## config.mk

```make
export PLATFORM = asap7
export DESIGN_NAME = irq_ack_decoder_flat
export DESIGN_NICKNAME = d
export VERILOG_FILES = /design/src/rtl/irq_ack_decoder_pkg.sv /design/src/rtl/irq_ack_decoder_if.sv /design/src/rtl/irq_ack_decoder_dec.sv /design/src/rtl/irq_ack_decoder.sv /design/src/flat_wrapper.sv
export SDC_FILE = /design/constraint.sdc
export NUM_CORES = 1
export LEC_CHECK = 0
export ABC_CLOCK_PERIOD_IN_PS = 380
export BUFFER_PORTS_ARGS = -buffer_cell BUFx2_ASAP7_75t_R
export CAP_MARGIN = 10
export CORE_MARGIN = 0.75
export CORE_UTILIZATION = 40
export CORNER = WC
export CTS_CLUSTER_DIAMETER = 10
export DETAILED_ROUTE_END_ITERATION = 16
export PLACE_DENSITY = 0.61
export SYNTH_ARGS = -nofsm -noshare
export SYNTH_HDL_FRONTEND = slang
export SYNTH_SLANG_ARGS = --single-unit
export TNS_END_PERCENT = 20
```

## constraint.sdc

```tcl
# times in ps, capacitances in fF
create_clock -name clk -period 380 [get_ports clk]
set_input_delay 76 -clock clk [delete_from_list [all_inputs] [get_ports clk]]
set_output_delay 76 -clock clk [all_outputs]
set_load 2 [all_outputs]
```

## src/rtl/irq_ack_decoder_pkg.sv

```systemverilog
// rtl/irq_ack_decoder_pkg.sv - shared types and constants for the acknowledge decoder
package irq_ack_pkg;

    typedef enum logic [1:0] {
        IDLE    = 2'd0,
        ACK     = 2'd1,
        RELEASE = 2'd2
    } ackState_t;

    localparam logic [7:0] NACK_NONE = 8'hFF;
    localparam int         CNT_W     = 8;

    // Encoder outputs that cannot come from a healthy priority encoder.
    function automatic logic isIllegal(input logic en, input logic [2:0] ny,
                                       input logic nys, input logic nyex);
        return en && ((!nys && !nyex) || (nyex && (ny != 3'b111)));
    endfunction

    // Encoder says "enabled, one request present".
    function automatic logic isValid(input logic en, input logic nys, input logic nyex);
        return en && !nyex && nys;
    endfunction

endpackage

```

## src/rtl/irq_ack_decoder_if.sv

```systemverilog
// rtl/irq_ack_decoder_if.sv - encoder-side inputs and acknowledge-side outputs
interface irq_ack_if;
    logic                           en;
    logic [2:0]                     ny;
    logic                           nys;
    logic                           nyex;
    logic [7:0]                     nack;
    logic [2:0]                     code;
    logic                           busy;
    logic                           err;
    logic [irq_ack_pkg::CNT_W-1:0]  ack_cnt;

    modport master (
        output en, ny, nys, nyex,
        input  nack, code, busy, err, ack_cnt
    );

    modport slave (
        input  en, ny, nys, nyex,
        output nack, code, busy, err, ack_cnt
    );
endinterface

```

## src/rtl/irq_ack_decoder_dec.sv

```systemverilog
// rtl/irq_ack_decoder_dec.sv - 3-to-8 decoder, active-low outputs, active-high enable
module decoder_3to8_n
    import irq_ack_pkg::*;
(
    input  logic       enable,
    input  logic [2:0] sel,
    output logic [7:0] yN
);

    // Pull the selected line low only while enabled; all-ones otherwise.
    always_comb begin
        yN = NACK_NONE;
        if (enable) begin
            yN[sel] = 1'b0;
        end
    end

endmodule

```

## src/rtl/irq_ack_decoder.sv

```systemverilog
// rtl/irq_ack_decoder.sv - latches one encoder request and drives a timed active-low acknowledge
module irq_ack_decoder
    import irq_ack_pkg::*;
#(
    parameter int HOLD = 4
) (
    input  logic        clk,
    input  logic        rst,
    irq_ack_if.slave    bus
);

    ackState_t        state;
    ackState_t        stateNext;
    logic [CNT_W-1:0] cnt;
    logic [CNT_W-1:0] cntNext;
    logic [2:0]       codeReg;
    logic [2:0]       codeNext;
    logic             countPending;
    logic             doneNext;
    logic             validReq;
    logic             illegalReq;
    logic             released;
    logic             ackActive;
    logic [7:0]       decoded;

    // Classify the current encoder sample.
    always_comb begin
        validReq   = isValid(bus.en, bus.nys, bus.nyex);
        illegalReq = isIllegal(bus.en, bus.ny, bus.nys, bus.nyex);
        released   = bus.nyex || ((~bus.ny) != codeReg);
        ackActive  = (state == ACK) && bus.en;
    end

    // Next state, hold counter and capture; dropping en aborts from anywhere.
    always_comb begin
        stateNext = state;
        cntNext   = cnt;
        codeNext  = codeReg;
        doneNext  = 1'b0;
        if (!bus.en) begin
            stateNext = IDLE;
        end else begin
            case (state)
                IDLE: begin
                    if (validReq) begin
                        codeNext  = ~bus.ny;
                        cntNext   = CNT_W'(HOLD - 1);
                        stateNext = ACK;
                    end
                end
                ACK: begin
                    if (cnt == '0) begin
                        stateNext = RELEASE;
                        doneNext  = 1'b1;
                    end else begin
                        cntNext = cnt - 1'b1;
                    end
                end
                RELEASE: begin
                    if (released) begin
                        stateNext = IDLE;
                    end
                end
                default: stateNext = IDLE;
            endcase
        end
    end

    decoder_3to8_n u_dec (
        .enable (ackActive),
        .sel    (codeReg),
        .yN     (decoded)
    );

    assign bus.code = codeReg;

    // State and output registers; the count lands one edge after ACK completes.
    always_ff @(posedge clk) begin
        if (rst) begin
            state        <= IDLE;
            cnt          <= '0;
            codeReg      <= 3'd0;
            countPending <= 1'b0;
            bus.nack     <= NACK_NONE;
            bus.busy     <= 1'b0;
            bus.err      <= 1'b0;
            bus.ack_cnt  <= '0;
        end else begin
            state        <= stateNext;
            cnt          <= cntNext;
            codeReg      <= codeNext;
            countPending <= doneNext;
            bus.nack     <= decoded;
            bus.busy     <= (state != IDLE) && bus.en;
            bus.err      <= illegalReq;
            if (countPending) begin
                bus.ack_cnt <= bus.ack_cnt + CNT_W'(1);
            end
        end
    end

endmodule

```

## src/flat_wrapper.sv

```systemverilog
// flat-port wrapper written by rule: the top's interface ports become plain ports
module irq_ack_decoder_flat import irq_ack_pkg::*;
#(
    parameter int HOLD = 4
)
  (clk, rst, bus_en, bus_ny, bus_nys, bus_nyex, bus_nack, bus_code, bus_busy, bus_err, bus_ack_cnt);
  irq_ack_if bus_i ();
  input  logic clk;
  input  logic rst;
  input wire logic [$bits(bus_i.en)-1:0] bus_en;
  input wire logic [$bits(bus_i.ny)-1:0] bus_ny;
  input wire logic [$bits(bus_i.nys)-1:0] bus_nys;
  input wire logic [$bits(bus_i.nyex)-1:0] bus_nyex;
  output wire logic [$bits(bus_i.nack)-1:0] bus_nack;
  output wire logic [$bits(bus_i.code)-1:0] bus_code;
  output wire logic [$bits(bus_i.busy)-1:0] bus_busy;
  output wire logic [$bits(bus_i.err)-1:0] bus_err;
  output wire logic [$bits(bus_i.ack_cnt)-1:0] bus_ack_cnt;
  assign bus_i.en = bus_en;
  assign bus_i.ny = bus_ny;
  assign bus_i.nys = bus_nys;
  assign bus_i.nyex = bus_nyex;
  assign bus_nack = bus_i.nack;
  assign bus_code = bus_i.code;
  assign bus_busy = bus_i.busy;
  assign bus_err = bus_i.err;
  assign bus_ack_cnt = bus_i.ack_cnt;
  irq_ack_decoder #(.HOLD(HOLD)) u_core (.clk(clk), .rst(rst), .bus(bus_i));
endmodule
```

After elaboration in Yosys (flattened, before gate mapping). Index checks and enable logic that the tools add are counted.

Reduce and logical (&&, ||, !) cells: 22. Eq/ne operators: 8. Bitwise logic cells: 5. Muxes and demuxes: 10. Add/subtract/negate cells: 2. $lt $le $gt $ge: 2.

Operator list (number): 8-bit 2-to-1 mux (2); 8-bit one-hot mux with 2 select lines (1); 8-bit by 1-bit adder with 8-bit output (second input constant) (1); 1-bit logical AND (8); 8-bit zero test (1); 8-bit inverter (1); 8-bit by 1-bit subtractor with 8-bit output (second input constant) (1); 2-bit 2-to-1 mux (3); 2-bit one-hot mux with 3 select lines (1); 3-bit AND reduction (2); 3-bit by 4-bit < comparator with 1-bit output (second input constant) (1); 2-bit by 1-bit != test with 1-bit output (second input constant) (2); 2-bit != test (second input constant) (2); 4-bit AND reduction (1); 2-bit nonzero test (2); 2-bit OR reduction (2); 1-bit demux with 3-bit select (1); 3-bit by 1-bit greater-or-equal comparator with 1-bit output (second input constant) (1); 3-bit != test (1); 3-bit != test (second input constant) (1); 1-bit inverter (3); 3-bit inverter (1); 3-bit OR reduction (1); 2-bit by 1-bit == test with 1-bit output (second input constant) (1); other kinds (5) (8).

Logic and storage cells: 57. Output and inout port bits: 21. Bits of input ports: 8. Flip-flop bits (word level): 32.

Longest topological paths before layout. Gate-level depths: netlist of run 1.

Word-level depth: 5. Depth in mapped cells: 6. Mapped depth without buffers: 5.

By module. From an unflattened synthesis of run 1, not the netlist that was laid out.

Cell total of the unflattened synthesis: 179. Area, all modules: 22.045 um^2.

Modules (own cells, without submodules): irq_ack_decoder (cells each 166, times used 1, area each 20.879 um^2, sequential area each 9.331 um^2); decoder_3to8_n (cells each 13, times used 1, area each 1.166 um^2, sequential area each 0.000 um^2).

Worst setup path after synthesis of run 1. Ideal clock, no wire load.

Path kind: register to register. Start point: register u_core.cnt[4]. End point: register u_core.cnt[0]. Data arrival time: 407.3 ps. Data required time: 372.1 ps. Slack: -35.3 ps. Cell stages (with the launch flop): 7. Library setup time: 7.9 ps. Path through: DFFHQNx1 AND4x2 AND3x2 AOI211x1 OR2x2 OA211x2 BUFx6f.

Longest elaborated chain between the ends: 3.

Ends and longest elaborated chain: start: declaration (line irq_ack_decoder.sv:14) `logic [CNT_W-1:0] cnt;`; start signal: assignment (line irq_ack_decoder.sv:90) `cnt <= cntNext;`; 8-bit zero test (line irq_ack_decoder.sv:52) `if (cnt == '0) begin`; 2-bit != test (no line); 4-bit AND reduction (no line).

No other way between the ends. A chain may end at the register's enable or synchronous reset.

Worst setup path in the final report of run 1.
Start point: register u_core.cnt[6]. End point: register u_core.cnt[1].

Same word-level chain as after synthesis.

==> metrics.yaml, run 1 <==
outcome:
  status: "complete, no violations"
timing:
  fmax_ghz: 2.74
  setup_viol: 0
  skew_ps: 7.46
  setup_slack_ps: 14.9
  finalHoldViolCount: 0
  drv_slew: 0
  tightest_slew_ps: 96.7
  rsz0062_at_grt: "no"
  slew_headroom_pct: 69.8
  period_minus_slack_ps: 365
  period_share_pct: 96.1
synth:
  synth_nets: 182
  synth_top_area_cell: "DFFHQNx1"
  ys_seq_area_share_pct: 43.0
  synth_comb_area_leader: "simple AND/OR/NAND/NOR gates"
  synthTopCellsByArea: "DFFHQNx1 43%, INVx1 7.3%, OR3x1 5.6%"
  ys_types: 26
  avgSynthCellArea_um2: 0.125
  synth_most_common_cell: "INVx1"
  ys_ff_latch: 32
  yosys_warnings: 1
  synth_top_area_share_pct: 43.0
  synth_area_um2: 21.7
  synthArstFlopShare_pct: 0
  synthAdderAreaFrac_pct: 0
  synth_compound_area_share_pct: 14.9
  synthCells: 174
  synth_xor_area_share_pct: 5.18
  synthSimpleGateAreaFrac_pct: 25.6
  synth_common_cells: "36 x INVx1, 32 x DFFHQNx1, 14 x OR3x1"
  synth_ff_type: "DFFHQNx1"
grt:
  use_m2_pct: 12.0
  use_m4_pct: 3.18
  m3_usage_pct: 12.5
  grt.busiest_layer: "M3"
  grt_max_degree: 16
  grt_pass1_wl_um: 609
  grt_pass1_vias: 1503
  grt_usage_pct: 6.21
  overflow: 0
setup_path:
  cp-start-kind: "register"
  cp.required_ps: 451
  worstPathMaxFanout: 4
  rrSetupSlack_ps: 15
  reg2reg_depth: 6
  r2r_end: "u_core.cnt[1]"
  worstPathArrival_ps: 436
  r2r-start: "u_core.cnt[6]"
  criticalPathCategory: "reg -> reg"
  endpoint_kind: "register"
  crit_start: "u_core.cnt[6]"
clocking:
  cts_tree: "built"
  cts_max_path_buffers: 2
  cts.clk_slew.worst_paths_ps: 44
  root_buffer: "BUFx2"
  clock_latency_ps: 76
  hold_buffers: 0
  cts-htree-levels: 2
  cts_sinks: 32
  numCtsBuffers: 5
cells_and_area:
  syn_to_final_growth_pct: 22.9
  regArea_um2: 9.33
  fillers: 281
  final_area_um2: 26.6
  diodes: 0
  drive_above_1_share_pct: 41.5
  fin_nets: 224
  multi_input_area_um2: 9.90
  final_util_pct: 49.8
floorplan:
  core_area_um2: 53.5
  pin_count: 29
  dieArea_um2: 78.5
  die_w_um: 8.86
  core.rowCount: 27
  start_util_pct: 40.5
  die_h_um: 8.86
pwr:
  ir_drop_uv: 1450
  power_density_nw_per_um2: 5730
  leakage_nw: 359
detailed_routing:
  m3_wirelength_um: 170
  via_count: 1531
  wl_m4_um: 33
  routed_via_density: 5.65
  route.detailed.drc: 0
  ant_nets: 0
  drt-total-wl_um: 349
  drt_iter0_markers: 12
  drt-m2-wl_um: 130
  wl_per_cell_um: 1.29
  dr.pass1.iters: 2
placed_design:
  dp_slack_ps: 21.1
  placed_area_um2: 25.7
  gp_congestion: 0.511
  io_buffers: 28
  dp_hpwl_um: 278
run:
  drv_cap: 0
worst_hold_path:
  holdPathStages: 2
  hold_end: "u_core.cnt[6]"
  hold_class: "in -> reg"
  min_from: "rst"
[cells in the final DEF (no fill, tap or decap), drive strengths merged, types with 5 or more instances in the layout]
cell type  netlist  layout
INV             36      36
DFFHQN          32      32
BUF             11      54
AND4             6       6
OR3             14      14
NAND2            9       9
AND2            10      10
AND3            13      13
OA211            8       8
AO21             6       6
OAI21            5       5
XNOR2            6       6
[metal layers]
metal / part of all wire [%] / vias up
M3: 49 / 82
M4: 9.5 / 26
M2: 37 / 779
M5: 4.3 / 0
M6: 0 / 0
M1: - / 644
M7: 0 / -
[metrics by stage]
stage / hold slack (ps) / setup TNS, ps / instances / power, W
3_3_place_gp: 102 / 0 / 262 / 0.0000987
3_5_place_dp: 103 / 0 / 262 / 0.0000988
4_1_cts: 21.5 / 0 / 270 / 0.000153
2_1_floorplan: 99.0 / -92.5 / 174 / 0.0000957
6_report: 23.9 / 0 / 271 / 0.000153
5_1_grt: 18.6 / 0 / 271 / 0.000157
[logic make-up (layout without fill, tap and decap cells)]
group / count (synthesis) / in the layout
DFF: 32 / 32
AOI/OAI and AO/OA: 28 / 28
xor gates and xnor gates: 7 / 7
buffers and inverters: 47 / 90
and+or+nand+nor: 60 / 60
[worst max-delay path by stage]
stage,endpoint,cells past startpoint,slack [ps]
after floorplan,u_core.cnt[0],6,-28
after global placement,u_core.bus.ack_cnt[7],5,25
after detailed placement,u_core.bus.ack_cnt[7],5,21
after CTS,bus_code[2],2,10
after global routing,u_core.bus.ack_cnt[7],5,1
final,u_core.cnt[1],6,15
[critical path: stages, from the launching register on]
cell and delay (ps):
DFFHQNx1 87, AND4x2 57, AND3x2 46, AOI211x1 40, BUFx2 54, OA21x2 31, OA211x2 47
[registers in the layout, indices dropped and copies added, names as in the netlist]
| register | count |
|---|---|
| u_core.bus.nack | 8 |
| u_core.bus.ack_cnt | 8 |
| u_core.bus.code | 3 |
| u_core.bus.busy | 1 |
| u_core.state | 2 |
| u_core.cnt | 8 |
| u_core.countPending | 1 |
| u_core.bus.err | 1 |
[final cells by class]
class / instances / area share (%)
Sequential cell: 32 / 35.0
Inverter: 36 / 5.97
Tap cell: 54 / 5.91
Clock buffer: 8 / 3.34
Multi-Input combinational cell: 95 / 37.2
Timing Repair Buffer: 46 / 12.6
[report_power, final]
part | internal [W] | switching (W) | total [W]
combinational | 0.00000732 | 0.00000799 | 0.0000156
clock | 0.0000314 | 0.0000257 | 0.0000571
sequential | 0.0000792 | 0.000000772 | 0.0000800
[what timing repair did]
action	4_1_cts	5_1_grt
resized for setup	0	1
endpoints found under the setup margin	0	3
setup buffers	0	1
Note: power is estimated with default switching activity, not from simulation.
==> inputs of run 2 (changes only) <==
CAP_MARGIN = not set   (was 10)
CELL_PAD_IN_SITES_DETAIL_PLACEMENT = 0   (was not set)
CELL_PAD_IN_SITES_GLOBAL_PLACEMENT = 1   (was not set)
CORE_UTILIZATION = 39   (was 40)
PLACE_DENSITY = 0.73   (was 0.61)
==> metrics.yaml, run 2 (synthesis results as in run 1) <==
floorplan:
  dieArea_um2: 80.2  # +2.1%
  core_area_um2: 53.9  # +0.74%
  pin_count: 29  # unchanged
  die_w_um: 8.96  # +1.0%
  core.rowCount: 27  # unchanged
  start_util_pct: 40.2  # -0.30 points
  die_h_um: 8.96  # +1.0%
worst_hold_path:
  min_from: "rst"
  hold_class: "in -> reg"
setup_path:
  cp-start-kind: "register"
  crit_chain: "INVx1 > BUFx2"
  cpPeakStageDelay_ps: 118  # +31 ps
  worstPathMaxFanout: 7  # +3
  criticalPathCategory: "reg -> out"
  cp_slowest_cell: "DFFHQNx1"
  r2r-start: "u_core.cnt[1]"
  cp.required_ps: 304  # -147 ps
  endpoint_kind: "output port"
  worstPathArrival_ps: 288  # -148 ps
  crit_start: "u_core.bus.code[2]"
cells_and_area:
  syn_to_final_growth_pct: 21.5
  final_area_um2: 26.3  # -1.1%
  fin_cells: 269  # -0.74%
  fin_nets: 223  # -0.45%
  drive_above_1_share_pct: 40.9  # -0.54 points
  diodes: 0  # unchanged
  final_cell_mix: "49 x BUFx2, 36 x INVx1, 32 x DFFHQNx1"
  fillers: 289  # +2.8%
  layout_commonest_cell: "BUFx2"
  reg_top3: "u_core.bus.ack_cnt: 8 flops, u_core.bus.nack: 8 flops, u_core.cnt: 8 flops"
detailed_routing:
  routed_via_density: 5.61  # -0.70%
  wl_m4_um: 26  # -21%
  route.detailed.drc: 0  # unchanged
  dr.pass1.iters: 3  # +1
  drt-total-wl_um: 347  # -0.57%
  m3_wirelength_um: 160  # -5.9%
  drt_iter0_markers: 8  # -4
  drt-m2-wl_um: 143  # +10%
  wl_per_cell_um: 1.29  # +0.17%
  ant_nets: 0  # unchanged
  via_count: 1509  # -1.4%
timing:
  tightest_slew_ps: 90.8  # -5.91 ps
  period_minus_slack_ps: 364  # -1.28 ps
  drv_slew: 0  # unchanged
  fmax_ghz: 2.75  # +0.35%
  period_share_pct: 95.8  # -0.34 points
  setup_viol: 0  # unchanged
  setup_tns_ps: 0  # unchanged
  slew_headroom_pct: 71.6  # +1.8 points
  skew_ps: 7.35  # -0.110 ps
  finalHoldViolCount: 0  # unchanged
  rsz0062_at_grt: "no"
clocking:
  hold_buffers: 0  # unchanged
  numCtsBuffers: 5  # unchanged
  cts_setup_buffers: 0  # unchanged
  cts.clk_slew.worst_paths_ps: 46  # about the same
  cts_max_path_buffers: 2  # unchanged
  cts_sinks: 32  # unchanged
  cts_tree: "built"
  cts-htree-levels: 2  # unchanged
  root_buffer: "BUFx2"
  clock_latency_ps: 75  # -2 ps
grt:
  overflow: 0  # unchanged
  grt_pass1_vias: 1468  # -2.3%
  grt_max_degree: 16  # unchanged
  grt_pass1_wl_um: 597  # -2.0%
  grt_usage_pct: 5.87  # -0.34 points
run:
  drv_cap: 0  # unchanged
placed_design:
  dp_hpwl_um: 274  # -1.4%
  gp_congestion: 0.498  # -2.5%
  io_buffers: 28  # unchanged
  dp.cells: 262  # unchanged
  placed_area_um2: 25.7  # unchanged
pwr:
  leakage_nw: 351  # -2.0%
  ir_drop_uv: 1350  # -7.3%
  power_density_nw_per_um2: 5230  # -8.7%
outcome:
  status: "complete, no violations"
## run 2: cell types whose count changed in the layout (fill, tap and decap cells not counted), sizes merged
cell  previous run  this run
BUF             54        52
## run 2: what timing repair did
item / in CTS / in global routing
resized for setup: 0 / 2
endpoints found under the hold margin: 0 / 0
setup endpoints to repair: 0 / 3
## run 2: report_power, final
part | internal [W] | switching, W | leakage, nW
clock | 0.0000179 | 0.0000243 | 8.49
combinational | 0.00000726 | 0.00000783 | 255
sequential | 0.0000792 | 0.000000939 | 88.0
## run 2: worst paths after layout
kind	end	slack, ps	cells after the start
worst max register to register	u_core.cnt[5]	17	6
worst min-delay path	u_core.cnt[6]	25	2
worst max-delay path	bus_code[2]	16	2
worst min register to register	u_core.bus.ack_cnt[6]	102	2
## run 2: worst max-delay path: cells and delay by family (launching register included)
kind	cells	cell delay, ps
buffers and inverters	2	95
flip-flops	1	118
## run 2: routing by layer
layer / global-route usage [%] / share of wire, % / vias to the layer above
M3: 10.8 / 46 / 64
M7: 0 / 0 / -
M4: 2.47 / 7.5 / 22
M5: 2.37 / 4.9 / 0
M1: - / - / 641
M2: 13.2 / 41 / 782
M6: 0 / 0 / 0
## run 2: area by class of cell
| type | count | area [µm²] | share of cell area [%] |
|---|---|---|---|
| Multi-Input combinational cell | 95 | 9.96 | 37.8 |
| Sequential cell | 32 | 9.33 | 35.4 |
| Timing Repair Buffer | 45 | 3.30 | 12.5 |
| Inverter | 36 | 1.57 | 5.98 |
| Tap cell | 54 | 1.57 | 5.98 |
| Clock buffer | 7 | 0.598 | 2.27 |
## run 2: metrics by stage
step	util, %	setup slack [ps]	hold WS (ps)	total power (W)
final	48.8	16.1	24.8	0.000138
after floorplan	-	-28.2	99.0	0.0000957
after global routing	48.8	0.635	21.2	0.000143
after CTS	48.7	12.3	23.4	0.000139
after detailed placement	47.6	18.8	104	0.0000987
after global placement	47.6	23.8	101	0.0000986
==> inputs of run 3 (changes only) <==
CORE_ASPECT_RATIO = 0.6   (was not set)
SYNTH_HIERARCHICAL = 1   (was not set)
SYNTH_MINIMUM_KEEP_SIZE = 0   (was not set)
==> metrics.yaml, run 3 <==
detailed_routing:
  routed_via_density: 5.88  # +4.9%
  dr.pass1.iters: 3  # unchanged
  wl_m4_um: 29  # +12%
  drt-m2-wl_um: 173  # +21%
  drt_iter0_markers: 44  # +36
  drt-total-wl_um: 372  # +7.2%
  wl_per_cell_um: 1.44  # +11%
  ant_nets: 0  # unchanged
  route.detailed.drc: 0  # unchanged
  via_count: 1524  # +0.99%
  m3_wirelength_um: 154  # -3.8%
pwr:
  leakage_nw: 339  # -3.7%
  swShare_pct: 25.4  # +1.4 points
  pwr-share-seq_pct: 54.7  # -3.5 points
  combPwrFrac_pct: 12.2  # +1.1 points
  switchingPower_w: 0.0000375  # +13%
  power_w: 0.000147  # +6.9%
  p_clk_share_pct: 33.2  # +2.6 points
  internal_power_w: 0.000110  # +4.9%
  ir_drop_uv: 1740  # +29%
  power_density_nw_per_um2: 5630  # +7.6%
worst_hold_path:
  hold_class: "in -> reg"
  min_from: "bus_nys"
  hold_end: "u_core/bus.err"
  holdPathStages: 2  # unchanged
setup_path:
  r2r_end: "u_core/bus.nack[4]"
  endpoint_kind: "register"
  r2r-start: "u_core/state[0]"
  worstPathMaxFanout: 6  # -1
  cp_top_family: "simple AND/OR/NAND/NOR gates"
  crit_chain: "INVx1 > AND3x1 > INVx2 > OR4x2 > OR2x2"
  cp.required_ps: 458  # +154 ps
  criticalPathCategory: "reg -> reg"
  reg2reg_depth: 5  # -1
  worstPathArrival_ps: 439  # +151 ps
  rrSetupSlack_ps: 19  # +2 ps
  crit_buf_inv: 2  # unchanged
  cp-start-kind: "register"
  cpPeakStageDelay_ps: 99  # -19 ps
  cp_slowest_cell: "DFFHQNx1"
floorplan:
  start_util_pct: 40.2  # about the same
  core_area_um2: 54.8  # +1.6%
  die_w_um: 11.2  # +25%
  die_h_um: 7.32  # -18%
  core.rowCount: 21  # -22%
  dieArea_um2: 82.1  # +2.3%
  pin_count: 29  # unchanged
placed_design:
  dp.cells: 251  # -4.2%
  io_buffers: 28  # unchanged
  dp_hpwl_um: 287  # +4.8%
  gp_congestion: 0.550  # +10%
synth:
  synth_compound_area_share_pct: 13.2  # -1.6 points
  synthCells: 179  # +2.9%
  synthAdderAreaFrac_pct: 0  # unchanged
  synthArstFlopShare_pct: 0  # unchanged
  synth_comb_area_leader: "simple AND/OR/NAND/NOR gates"
  synthSimpleGateAreaFrac_pct: 30.1  # +4.5 points
  avgSynthCellArea_um2: 0.123  # -1.2%
  ys_seq_area_share_pct: 42.3  # -0.71 points
  synthTopCellsByArea: "DFFHQNx1 42%, INVx1 6.5%, NAND2x1 6.3%"
  synth_most_common_cell: "INVx1"
  synth_top_area_share_pct: 42.3  # -0.71 points
  yosys_warnings: 34  # +33
  ys_ff_latch: 32  # unchanged
  synth_nets: 187  # +2.7%
  synth_area_um2: 22.0  # +1.7%
  synth_common_cells: "33 x INVx1, 32 x DFFHQNx1, 16 x NAND2x1"
  ys_types: 28  # +7.7%
  synth_xor_area_share_pct: 3.70  # -1.5 points
  synth_top_area_cell: "DFFHQNx1"
  synth_ff_type: "DFFHQNx1"
cells_and_area:
  syn_to_final_growth_pct: 18.7
  fin_nets: 224  # +0.45%
  fin_cells: 259  # -3.7%
  drive_above_1_share_pct: 41.9  # +1.0 points
  layout_commonest_cell: "BUFx2"
  diodes: 0  # unchanged
  final_cell_mix: "46 x BUFx2, 33 x INVx1, 32 x DFFHQNx1"
  reg_top3: "u_core/bus.ack_cnt: 8 flops, u_core/bus.nack: 8 flops, u_core/cnt: 8 flops"
clocking:
  cts-htree-levels: 2  # unchanged
  cts_max_path_buffers: 2  # unchanged
  cts_tree: "built"
  hold_buffers: 0  # unchanged
  clock_latency_ps: 77  # +3 ps
  cts.clk_slew.worst_paths_ps: 45  # about the same
  post_cts_resized: 0  # unchanged
  root_buffer: "BUFx2"
  cts_sinks: 32  # unchanged
  cts_setup_buffers: 0  # unchanged
  numCtsBuffers: 5  # unchanged
grt:
  grt_pass1_wl_um: 636  # +6.5%
  grt_pass1_vias: 1536  # +4.6%
  grt_max_degree: 13  # -3
  grt_usage_pct: 6.25  # +0.38 points
  overflow: 0  # unchanged
timing:
  setup_tns_ps: 0  # unchanged
  period_minus_slack_ps: 361  # -3.21 ps
  finalHoldViolCount: 0  # unchanged
  fmax_ghz: 2.77  # +0.89%
  tightest_slew_ps: 102  # +10.9 ps
  skew_ps: 7.66  # +0.310 ps
  setup_viol: 0  # unchanged
  period_share_pct: 94.9  # -0.84 points
  rsz0062_at_grt: "no"
  slew_headroom_pct: 68.2  # -3.4 points
  drv_slew: 0  # unchanged
outcome:
  status: "complete, no violations"
run:
  drv_cap: 0  # unchanged
## run 3: worst max path at each step
stage / startpoint / endpoint / slack [ps] / depth (start not counted)
2_1_floorplan: u_core/bus.ack_cnt[0] / u_core/bus.ack_cnt[7] / 3 / 5
3_3_place_gp: u_core/bus.ack_cnt[1] / u_core/bus.ack_cnt[7] / 32 / 5
3_5_place_dp: u_core/state[0] / u_core/bus.nack[4] / 28 / 5
4_1_cts: u_core/bus.ack_cnt[1] / u_core/bus.ack_cnt[7] / 20 / 5
5_1_grt: u_core/state[0] / u_core/bus.nack[6] / 5 / 5
6_report: u_core/state[0] / u_core/bus.nack[4] / 19 / 5
## run 3: metrics by stage
stage / hold WS (ps) / util (%) / worst slack [ps] / instance area [µm²]
5_1_grt: 22.8 / 47.8 / 4.70 / 26.2
3_5_place_dp: 80.9 / 46.4 / 27.7 / 25.5
4_1_cts: 24.1 / 47.8 / 20.3 / 26.2
3_3_place_gp: 79.3 / 46.4 / 32.0 / 25.5
2_1_floorplan: 76.8 / - / 2.72 / 22.0
6_report: 25.6 / 47.8 / 19.4 / 26.2
## run 3: metal layers
layer / GRT usage (%) / part of all wire, %
M6: 0 / 0
M2: 14.5 / 47
M7: 0 / 0
M3: 10.7 / 41
M4: 2.92 / 7.8
M5: 2.76 / 3.8
## run 3: kinds of logic after synthesis
family	after synthesis
and+or+nand+nor	70
AOI/OAI and AO/OA	26
xor gates and xnor gates	5
DFF	32
buffers and inverters	46
## run 3: area by class of cell
class                           instances  area [µm²]
Fill cell                             310        28.6
Multi-Input combinational cell        101        10.4
Sequential cell                        32        9.33
Timing Repair Buffer                   40        2.92
Inverter                               36        1.62
Tap cell                               42        1.22
Clock buffer                            7       0.642
Clock inverter                          1      0.0729
## run 3: power groups by stage
stage | combinational [W] | clock [W] | sequential [W]
2_1_floorplan | 0.0000131 | 0 | 0.0000843
3_3_place_gp | 0.0000177 | 0 | 0.0000839
3_5_place_dp | 0.0000178 | 0 | 0.0000839
4_1_cts | 0.0000179 | 0.0000496 | 0.0000805
5_1_grt | 0.0000190 | 0.0000524 | 0.0000806
6_report | 0.0000179 | 0.0000489 | 0.0000806
## run 3: worst reg2reg max path, stage by stage (launching register included)
cell,delay (ps)
DFFHQNx1,99
INVx1,53
AND3x1,77
INVx2,28
OR4x2,70
OR2x2,37
